## src/rtl/punc_pkg.sv

```systemverilog
// Shared definitions for the PUnC LC3 control path: opcodes, FSM states,
// control-word layout and every datapath select encoding.
package punc_pkg;

    localparam int CTRL_W = 25;

    localparam logic [3:0] OP_BR   = 4'b0000;
    localparam logic [3:0] OP_ADD  = 4'b0001;
    localparam logic [3:0] OP_LD   = 4'b0010;
    localparam logic [3:0] OP_ST   = 4'b0011;
    localparam logic [3:0] OP_JSR  = 4'b0100;
    localparam logic [3:0] OP_AND  = 4'b0101;
    localparam logic [3:0] OP_LDR  = 4'b0110;
    localparam logic [3:0] OP_STR  = 4'b0111;
    localparam logic [3:0] OP_RSV8 = 4'b1000;
    localparam logic [3:0] OP_NOT  = 4'b1001;
    localparam logic [3:0] OP_LDI  = 4'b1010;
    localparam logic [3:0] OP_STI  = 4'b1011;
    localparam logic [3:0] OP_JMP  = 4'b1100;
    localparam logic [3:0] OP_RSVD = 4'b1101;
    localparam logic [3:0] OP_LEA  = 4'b1110;
    localparam logic [3:0] OP_TRAP = 4'b1111;

    typedef enum logic [2:0] {
        S_INIT,
        S_FETCH,
        S_DECODE,
        S_EXEC,
        S_EXEC2,
        S_HALT
    } state_t;

    localparam logic [1:0] MEM_R_ADDR_SEL_PC       = 2'd0;
    localparam logic [1:0] MEM_R_ADDR_SEL_PCOFF9   = 2'd1;
    localparam logic [1:0] MEM_R_ADDR_SEL_BASEOFF6 = 2'd2;
    localparam logic [1:0] MEM_R_ADDR_SEL_INDIRECT = 2'd3;

    localparam logic [1:0] MEM_W_ADDR_SEL_PCOFF9   = 2'd0;
    localparam logic [1:0] MEM_W_ADDR_SEL_BASEOFF6 = 2'd1;
    localparam logic [1:0] MEM_W_ADDR_SEL_INDIRECT = 2'd2;

    localparam logic [1:0] RF_W_DATA_SEL_ALU = 2'd0;
    localparam logic [1:0] RF_W_DATA_SEL_MEM = 2'd1;
    localparam logic [1:0] RF_W_DATA_SEL_PC  = 2'd2;
    localparam logic [1:0] RF_W_DATA_SEL_LEA = 2'd3;

    localparam logic       RF_W_ADDR_SEL_DR  = 1'b0;
    localparam logic       RF_W_ADDR_SEL_R7  = 1'b1;

    // Second read port address: SR2 for ALU ops, SR (ir[11:9]) for stores.
    localparam logic       RF_R1_ADDR_SEL_SR2 = 1'b0;
    localparam logic       RF_R1_ADDR_SEL_SR  = 1'b1;

    localparam logic [1:0] PC_LD_DATA_SEL_PCOFF9  = 2'd0;
    localparam logic [1:0] PC_LD_DATA_SEL_PCOFF11 = 2'd1;
    localparam logic [1:0] PC_LD_DATA_SEL_BASE    = 2'd2;

    localparam logic [1:0] ALU_FN_ADD  = 2'd0;
    localparam logic [1:0] ALU_FN_AND  = 2'd1;
    localparam logic [1:0] ALU_FN_NOT  = 2'd2;
    localparam logic [1:0] ALU_FN_PASS = 2'd3;

    localparam logic       COND_LD_DATA_SEL_ALU = 1'b0;
    localparam logic       COND_LD_DATA_SEL_RFW = 1'b1;

    // Field order fixes the bit offsets of the control word (MSB first).
    typedef struct packed {
        logic [2:0] spare;
        logic       pc_clr;
        logic       pc_inc;
        logic       pc_ld;
        logic [1:0] pc_ld_data_sel;
        logic       ir_ld;
        logic [1:0] mem_r_addr_sel;
        logic       ptr_ld;
        logic       mem_w_en;
        logic [1:0] mem_w_addr_sel;
        logic       rf_w_en;
        logic       rf_w_addr_sel;
        logic [1:0] rf_w_data_sel;
        logic       rf_r1_addr_sel;
        logic [1:0] alu_fn;
        logic       alu_imm;
        logic       cond_ld;
        logic       cond_ld_data_sel;
    } ctrl_t;

    function automatic logic is_indirect(input logic [3:0] op);
        return (op == OP_LDI) || (op == OP_STI);
    endfunction

endpackage

```

## src/rtl/punc_decode.sv

```systemverilog
// Combinational control-word decode from FSM state, instruction and
// condition codes; holds no state of its own.
module punc_decode
    import punc_pkg::*;
(
    input  state_t      state_i,
    input  logic [15:0] ir_i,
    input  logic        n_i,
    input  logic        z_i,
    input  logic        p_i,
    output ctrl_t       ctrl_o
);

    logic [3:0] op;
    logic       br_take;
    logic       unused_ir;
    ctrl_t      c;

    assign op        = ir_i[15:12];
    assign br_take   = (ir_i[11] & n_i) | (ir_i[10] & z_i) | (ir_i[9] & p_i);
    assign unused_ir = ^{ir_i[8:6], ir_i[4:0]};

    always_comb begin
        // NOTE: the all-zero default ahead of the case keeps every field
        // assigned on every path, so no latch is inferred.
        c = '0;
        case (state_i)
            S_INIT: c.pc_clr = 1'b1;
            S_FETCH: begin
                c.mem_r_addr_sel = MEM_R_ADDR_SEL_PC;
                c.ir_ld          = 1'b1;
                c.pc_inc         = 1'b1;
            end
            S_EXEC: begin
                case (op)
                    OP_ADD, OP_AND: begin
                        c.alu_fn           = (op == OP_AND) ? ALU_FN_AND : ALU_FN_ADD;
                        c.alu_imm          = ir_i[5];
                        c.rf_w_en          = 1'b1;
                        c.rf_w_data_sel    = RF_W_DATA_SEL_ALU;
                        c.cond_ld          = 1'b1;
                        c.cond_ld_data_sel = COND_LD_DATA_SEL_ALU;
                    end
                    OP_NOT: begin
                        c.alu_fn           = ALU_FN_NOT;
                        c.rf_w_en          = 1'b1;
                        c.rf_w_data_sel    = RF_W_DATA_SEL_ALU;
                        c.cond_ld          = 1'b1;
                        c.cond_ld_data_sel = COND_LD_DATA_SEL_ALU;
                    end
                    OP_BR: begin
                        c.pc_ld          = br_take;
                        c.pc_ld_data_sel = PC_LD_DATA_SEL_PCOFF9;
                    end
                    OP_JMP: begin
                        c.pc_ld          = 1'b1;
                        c.pc_ld_data_sel = PC_LD_DATA_SEL_BASE;
                    end
                    OP_JSR: begin
                        // Link and jump share the cycle; PC still holds the return address.
                        c.rf_w_en        = 1'b1;
                        c.rf_w_addr_sel  = RF_W_ADDR_SEL_R7;
                        c.rf_w_data_sel  = RF_W_DATA_SEL_PC;
                        c.pc_ld          = 1'b1;
                        c.pc_ld_data_sel = ir_i[11] ? PC_LD_DATA_SEL_PCOFF11
                                                    : PC_LD_DATA_SEL_BASE;
                    end
                    OP_LD, OP_LDR: begin
                        c.mem_r_addr_sel   = (op == OP_LD) ? MEM_R_ADDR_SEL_PCOFF9
                                                           : MEM_R_ADDR_SEL_BASEOFF6;
                        c.rf_w_en          = 1'b1;
                        c.rf_w_data_sel    = RF_W_DATA_SEL_MEM;
                        c.cond_ld          = 1'b1;
                        c.cond_ld_data_sel = COND_LD_DATA_SEL_RFW;
                    end
                    OP_LEA: begin
                        c.rf_w_en          = 1'b1;
                        c.rf_w_data_sel    = RF_W_DATA_SEL_LEA;
                        c.cond_ld          = 1'b1;
                        c.cond_ld_data_sel = COND_LD_DATA_SEL_RFW;
                    end
                    OP_ST, OP_STR: begin
                        c.mem_w_en       = 1'b1;
                        c.mem_w_addr_sel = (op == OP_ST) ? MEM_W_ADDR_SEL_PCOFF9
                                                         : MEM_W_ADDR_SEL_BASEOFF6;
                        c.rf_r1_addr_sel = RF_R1_ADDR_SEL_SR;
                    end
                    OP_LDI, OP_STI: begin
                        c.mem_r_addr_sel = MEM_R_ADDR_SEL_PCOFF9;
                        c.ptr_ld         = 1'b1;
                    end
                    default: ;
                endcase
            end
            S_EXEC2: begin
                if (op == OP_LDI) begin
                    c.mem_r_addr_sel   = MEM_R_ADDR_SEL_INDIRECT;
                    c.rf_w_en          = 1'b1;
                    c.rf_w_data_sel    = RF_W_DATA_SEL_MEM;
                    c.cond_ld          = 1'b1;
                    c.cond_ld_data_sel = COND_LD_DATA_SEL_RFW;
                end else if (op == OP_STI) begin
                    c.mem_w_en       = 1'b1;
                    c.mem_w_addr_sel = MEM_W_ADDR_SEL_INDIRECT;
                    c.rf_r1_addr_sel = RF_R1_ADDR_SEL_SR;
                end
            end
            default: ;
        endcase
        ctrl_o = c;
    end

endmodule

```

## src/rtl/punc_control.sv

```systemverilog
// PUnC multi-cycle control FSM. Define PUNC_ILLEGAL_TRAP_EN to halt on the
// reserved opcodes and expose the sticky illegal_op flag.
module punc_control
    import punc_pkg::*;
#(
    parameter logic [7:0] HALT_VEC = 8'h25
) (
    input  logic              clk,
    input  logic              rst,
    input  logic [15:0]       ir,
    input  logic              n,
    input  logic              z,
    input  logic              p,
    output logic [CTRL_W-1:0] ctrl,
    output logic              halted
`ifdef PUNC_ILLEGAL_TRAP_EN
    ,
    output logic              illegal_op
`endif
);

    state_t     state_q, state_d;
    logic       halted_q;
    logic [3:0] op;
    logic       trap_halt;
    logic       rsvd_halt;
    ctrl_t      ctrl_w;

    assign op        = ir[15:12];
    assign trap_halt = (op == OP_TRAP) && (ir[7:0] == HALT_VEC);

`ifdef PUNC_ILLEGAL_TRAP_EN
    assign rsvd_halt = (op == OP_RSV8) || (op == OP_RSVD);
`else
    assign rsvd_halt = 1'b0;
`endif

    always_comb begin
        state_d = state_q;
        case (state_q)
            S_INIT:   state_d = S_FETCH;
            S_FETCH:  state_d = S_DECODE;
            S_DECODE: state_d = S_EXEC;
            S_EXEC: begin
                if (is_indirect(op))             state_d = S_EXEC2;
                else if (trap_halt || rsvd_halt) state_d = S_HALT;
                else                             state_d = S_FETCH;
            end
            S_EXEC2:  state_d = S_FETCH;
            S_HALT:   state_d = S_HALT;
            default:  state_d = S_INIT;
        endcase
    end

    // NOTE: state registers use non-blocking assignments so every flop
    // samples the pre-edge values regardless of process ordering.
    always_ff @(posedge clk or negedge rst) begin
        if (!rst) begin
            state_q  <= S_INIT;
            halted_q <= 1'b0;
        end else begin
            state_q  <= state_d;
            halted_q <= (state_d == S_HALT);
        end
    end

    assign halted = halted_q;

`ifdef PUNC_ILLEGAL_TRAP_EN
    logic illegal_q;

    always_ff @(posedge clk or negedge rst) begin
        if (!rst) illegal_q <= 1'b0;
        else      illegal_q <= illegal_q | ((state_q == S_EXEC) && rsvd_halt);
    end

    assign illegal_op = illegal_q;
`endif

    punc_decode u_decode (
        .state_i (state_q),
        .ir_i    (ir),
        .n_i     (n),
        .z_i     (z),
        .p_i     (p),
        .ctrl_o  (ctrl_w)
    );

    assign ctrl = ctrl_w;

endmodule

```

## config.mk

```make
export PLATFORM = ihp-sg13g2
export DESIGN_NAME = punc_control
export DESIGN_NICKNAME = d
export VERILOG_FILES = /design/src/rtl/punc_pkg.sv /design/src/rtl/punc_decode.sv /design/src/rtl/punc_control.sv
export SDC_FILE = /design/constraint.sdc
export NUM_CORES = 1
export LEC_CHECK = 0
export BUFFER_PORTS_ARGS = -buffer_cell sg13g2_buf_4
export CAP_MARGIN = 15
export CORE_AREA = 24 24 87 90
export CTS_CLUSTER_DIAMETER = 30
export DETAILED_ROUTE_END_ITERATION = 10
export DIE_AREA = 0 0 111 114
export GPL_ROUTABILITY_DRIVEN = 1
export PLACE_DENSITY = 0.53
export REMOVE_ABC_BUFFERS = 1
export SLEW_MARGIN = 20
export SYNTH_ARGS = -nofsm -noshare
export SYNTH_HDL_FRONTEND = slang
export SYNTH_SLANG_ARGS = --single-unit
```

## constraint.sdc

```tcl
create_clock -name clk -period 1.31 [get_ports clk]
set_input_delay 0.262 -clock clk [delete_from_list [all_inputs] [get_ports clk]]
set_output_delay 0.262 -clock clk [all_outputs]
set_load 0.02 [all_outputs]
```

==> results.md <==
* Status: finished clean
* Drt drc at 0
* Post-synthesis simple-gate area fraction at 0.444
* Initial antenna violation count at 0
* Post-synthesis average cell area at roughly 11 um2
* Largest net degree at the start of global routing at 9
* Setup TNS at 0 ps
* Final Setup Violations at 0
* Initial Util at 0.250
* Die Span X at roughly 110 um
* Flops & latches, synth at 4
* Ratio of cells with drive above 1 in the final layout at 0.428
* Pre-antenna DRT Iters at 4
* Post-Synthesis Cells at 84
* Routed wire length at ~3400 um
* # hold bufs at CTS at 0
* Synthesis-to-finish area growth at 76.7%
* Rows at 16
* Final instance area at ~1700 um2
* # fillers at about 260
* CTS root buf: buf_2
* Final period util at 0.967
* Final Hold Fails at 0
* Max-fanout violation count at 0
* Die extent in y at 114 um
* Vias at about 700
* H-tree Lvls at 1
* FF-to-FF setup slack at approximately 380 ps
* Worst slew margin at 0.930
* XOR/XNOR share of the synthesized area at 0.0306
* Area leader, netlist: dfrbpq_1
* Reg-to-Reg Start: state_q[0]
* Slew @ Worst Pin at between 150 and 200 ps
* Clk sinks at 4
* Leak at between 100 and 150 nW
* Clk buf depth at 2
* Worst-Skew Late Latency at between 100 and 150 ps
* N_diodes at 0
* WL/cell at 24.5 um
* I/O pins at 47
* Final Hold Slack at ~310 ps
* CP Launch Type: flip-flop
* Final Max Tran Viols at 0
* Drt via density at 5.05
* Hold WC Path Type: in2async
* Routability cong. at a little over 0.5
* Layout Skew at between 3 and 4 ps
* Core Area at around 3800 um2
* Ys Warns at 1
* Tapcells inserted at 0
* Netlist cell types at 25
* Worst Path Class, Setup: reg2out
* Combinational family with the most area after synthesis: simple AND/OR/NAND/NOR gates
* Unrepaired setup endpoints after global routing: true
* Multi-input gate area at about 640 um2
* Minimum clock period at 1270 ps
* CTS tree: done
* Global-route wire length before repair at roughly 5000 um
* P per Cell Area at between 150 and 200 nW/um2
* Total grt overflow at 0
* Final ANT Viol Nets at 0
* Mapped cell area at 949 um2
* Fmax at 789 MHz
* Initial DRC Count at 18
* Die ar. at between 10,000 and 15,000 um2
* Clk slew on worst S/H paths at about 30 ps
* Sequential cell area at roughly 200 um2
* Cell Area, Placed at 1540 um2
* Compound-Gate Fraction of Synth Area at 0.180
* Total global routing track utilization at 0.0365
* Crit path max fanout at 6
* Register area share after synthesis at 0.207
* Worst-case reg-to-reg path depth at 5
* HPWL after detailed placement at 2890 um
* Vias in the first global route at 718
* CTS Buf Count at 3
* Critical path required time at around 1100 ps
* Worst Path Arrival at around 1000 ps
* Max cap viols at 0
* CP Capture Type: output pin
* # nets final at between 150 and 200
* Synth top area cells: dfrbpq_1, a21oi_1, o21ai_1
* Mux contribution to synthesized area at 0
* Post-synth top area share at 0.207
* Maximum vdd drop at slightly below 600 uV
* Port bufs at between 40 and 50
* Reg2reg end: halted
-- cell usage in the layout, fill, tap and decap left out, drive strengths merged --
| master | synthesis | final |
|---|---|---|
| inv | 5 | 5 |
| buf | 10 | 62 |
| or2 | 3 | 3 |
| nor4 | 3 | 3 |
| dfrbpq | 4 | 4 |
| nand2b | 4 | 4 |
| o21ai | 8 | 8 |
| nand4 | 4 | 4 |
| tielo | 1 | 3 |
| nand2 | 6 | 6 |
| xor2 | 1 | 1 |
| nand3b | 4 | 4 |
| nor3 | 5 | 5 |
| a21oi | 9 | 9 |
| or3 | 1 | 1 |
| and2 | 2 | 2 |
| xnor2 | 1 | 1 |
| nor2b | 4 | 4 |
| nor2 | 8 | 8 |
| a22oi | 1 | 1 |
-- logic make-up (layout without fill, tap and decap cells) --
group           Yosys count  count (layout)
simple gates             44              44
compound gates           18              18
buf+inv                  15              67
flops                     4               4
xor+xnor                  2               2
other cells               1               3
-- sequential cells by signal, summed over array words and instances (netlist names) --
signal,count
state_q,3
halted,1
-- synthesized netlist by cell type, drive strengths merged --
master / number
o21ai: 8
xnor2: 1
inv: 5
nand3b: 4
nand2b: 4
or2: 3
nor4: 3
and2: 2
or3: 1
xor2: 1
nor3: 5
dfrbpq: 4
tielo: 1
nand2: 6
nand4: 4
a21oi: 9
a22oi: 1
buf: 10
nor2b: 4
nor2: 8
-- layout make-up --
type / count / area share
repair buffers: 59 / 0.456
multi-input cells: 64 / 0.379
inverters: 5 / 0.0162
clock buffers: 3 / 0.0162
tie cells: 3 / 0.0130
flip-flops and latches: 4 / 0.120
-- what timing repair did --
item                       in CTS  in global routing
setup buffers                   0                  8
gates resized for setup         2                  9
pin swaps                       0                  5
cloned                          0                  0
setup endpoints to repair       8                 15
-- worst max path at each step --
stage                    end       start  slack (ps)  depth (start not counted)
global placement    ctrl[15]      ir[14]         110                          6
detailed placement  ctrl[10]      ir[14]         100                          6
floorplan           ctrl[17]  state_q[1]          30                          4
CTS                 ctrl[12]  state_q[2]          20                          5
finish              ctrl[17]  state_q[0]          40                          5
global route        ctrl[17]  state_q[0]         -60                          5
-- layer usage --
layer	part of all wire	track usage	wire length (um)
Metal2	0.58	0.0964	1970
Metal3	0.42	0.0551	1410
Metal4	0.0024	0	8
Metal5	0	0	0
-- per-stage QoR --
| step | worst slack, ps | utilization | power (mW) | instances |
|---|---|---|---|---|
| global placement | 105 | 0.406 | 0.220 | 127 |
| global route | -64.8 | 0.441 | 0.317 | 138 |
| detailed placement | 98.4 | 0.406 | 0.221 | 127 |
| CTS | 22.3 | 0.414 | 0.295 | 130 |
| finish | 42.9 | 0.441 | 0.299 | 138 |
| floorplan | 25.5 | - | 0.173 | 76 |
-- power by group --
part	total, mW	internal, mW	switching (mW)
Sequential	0.153	0.153	0
Combinational	0.0693	0.0379	0.0314
Clock	0.0766	0.0446	0.0319
-- critical path: stages (launching register included) --
cell	delay, ps
dfrbpq_2	210
nand3b_1	100
or2_2	180
nor4_2	160
and2_1	130
buf_8	80
Note: power is estimated with default switching activity, not from simulation.
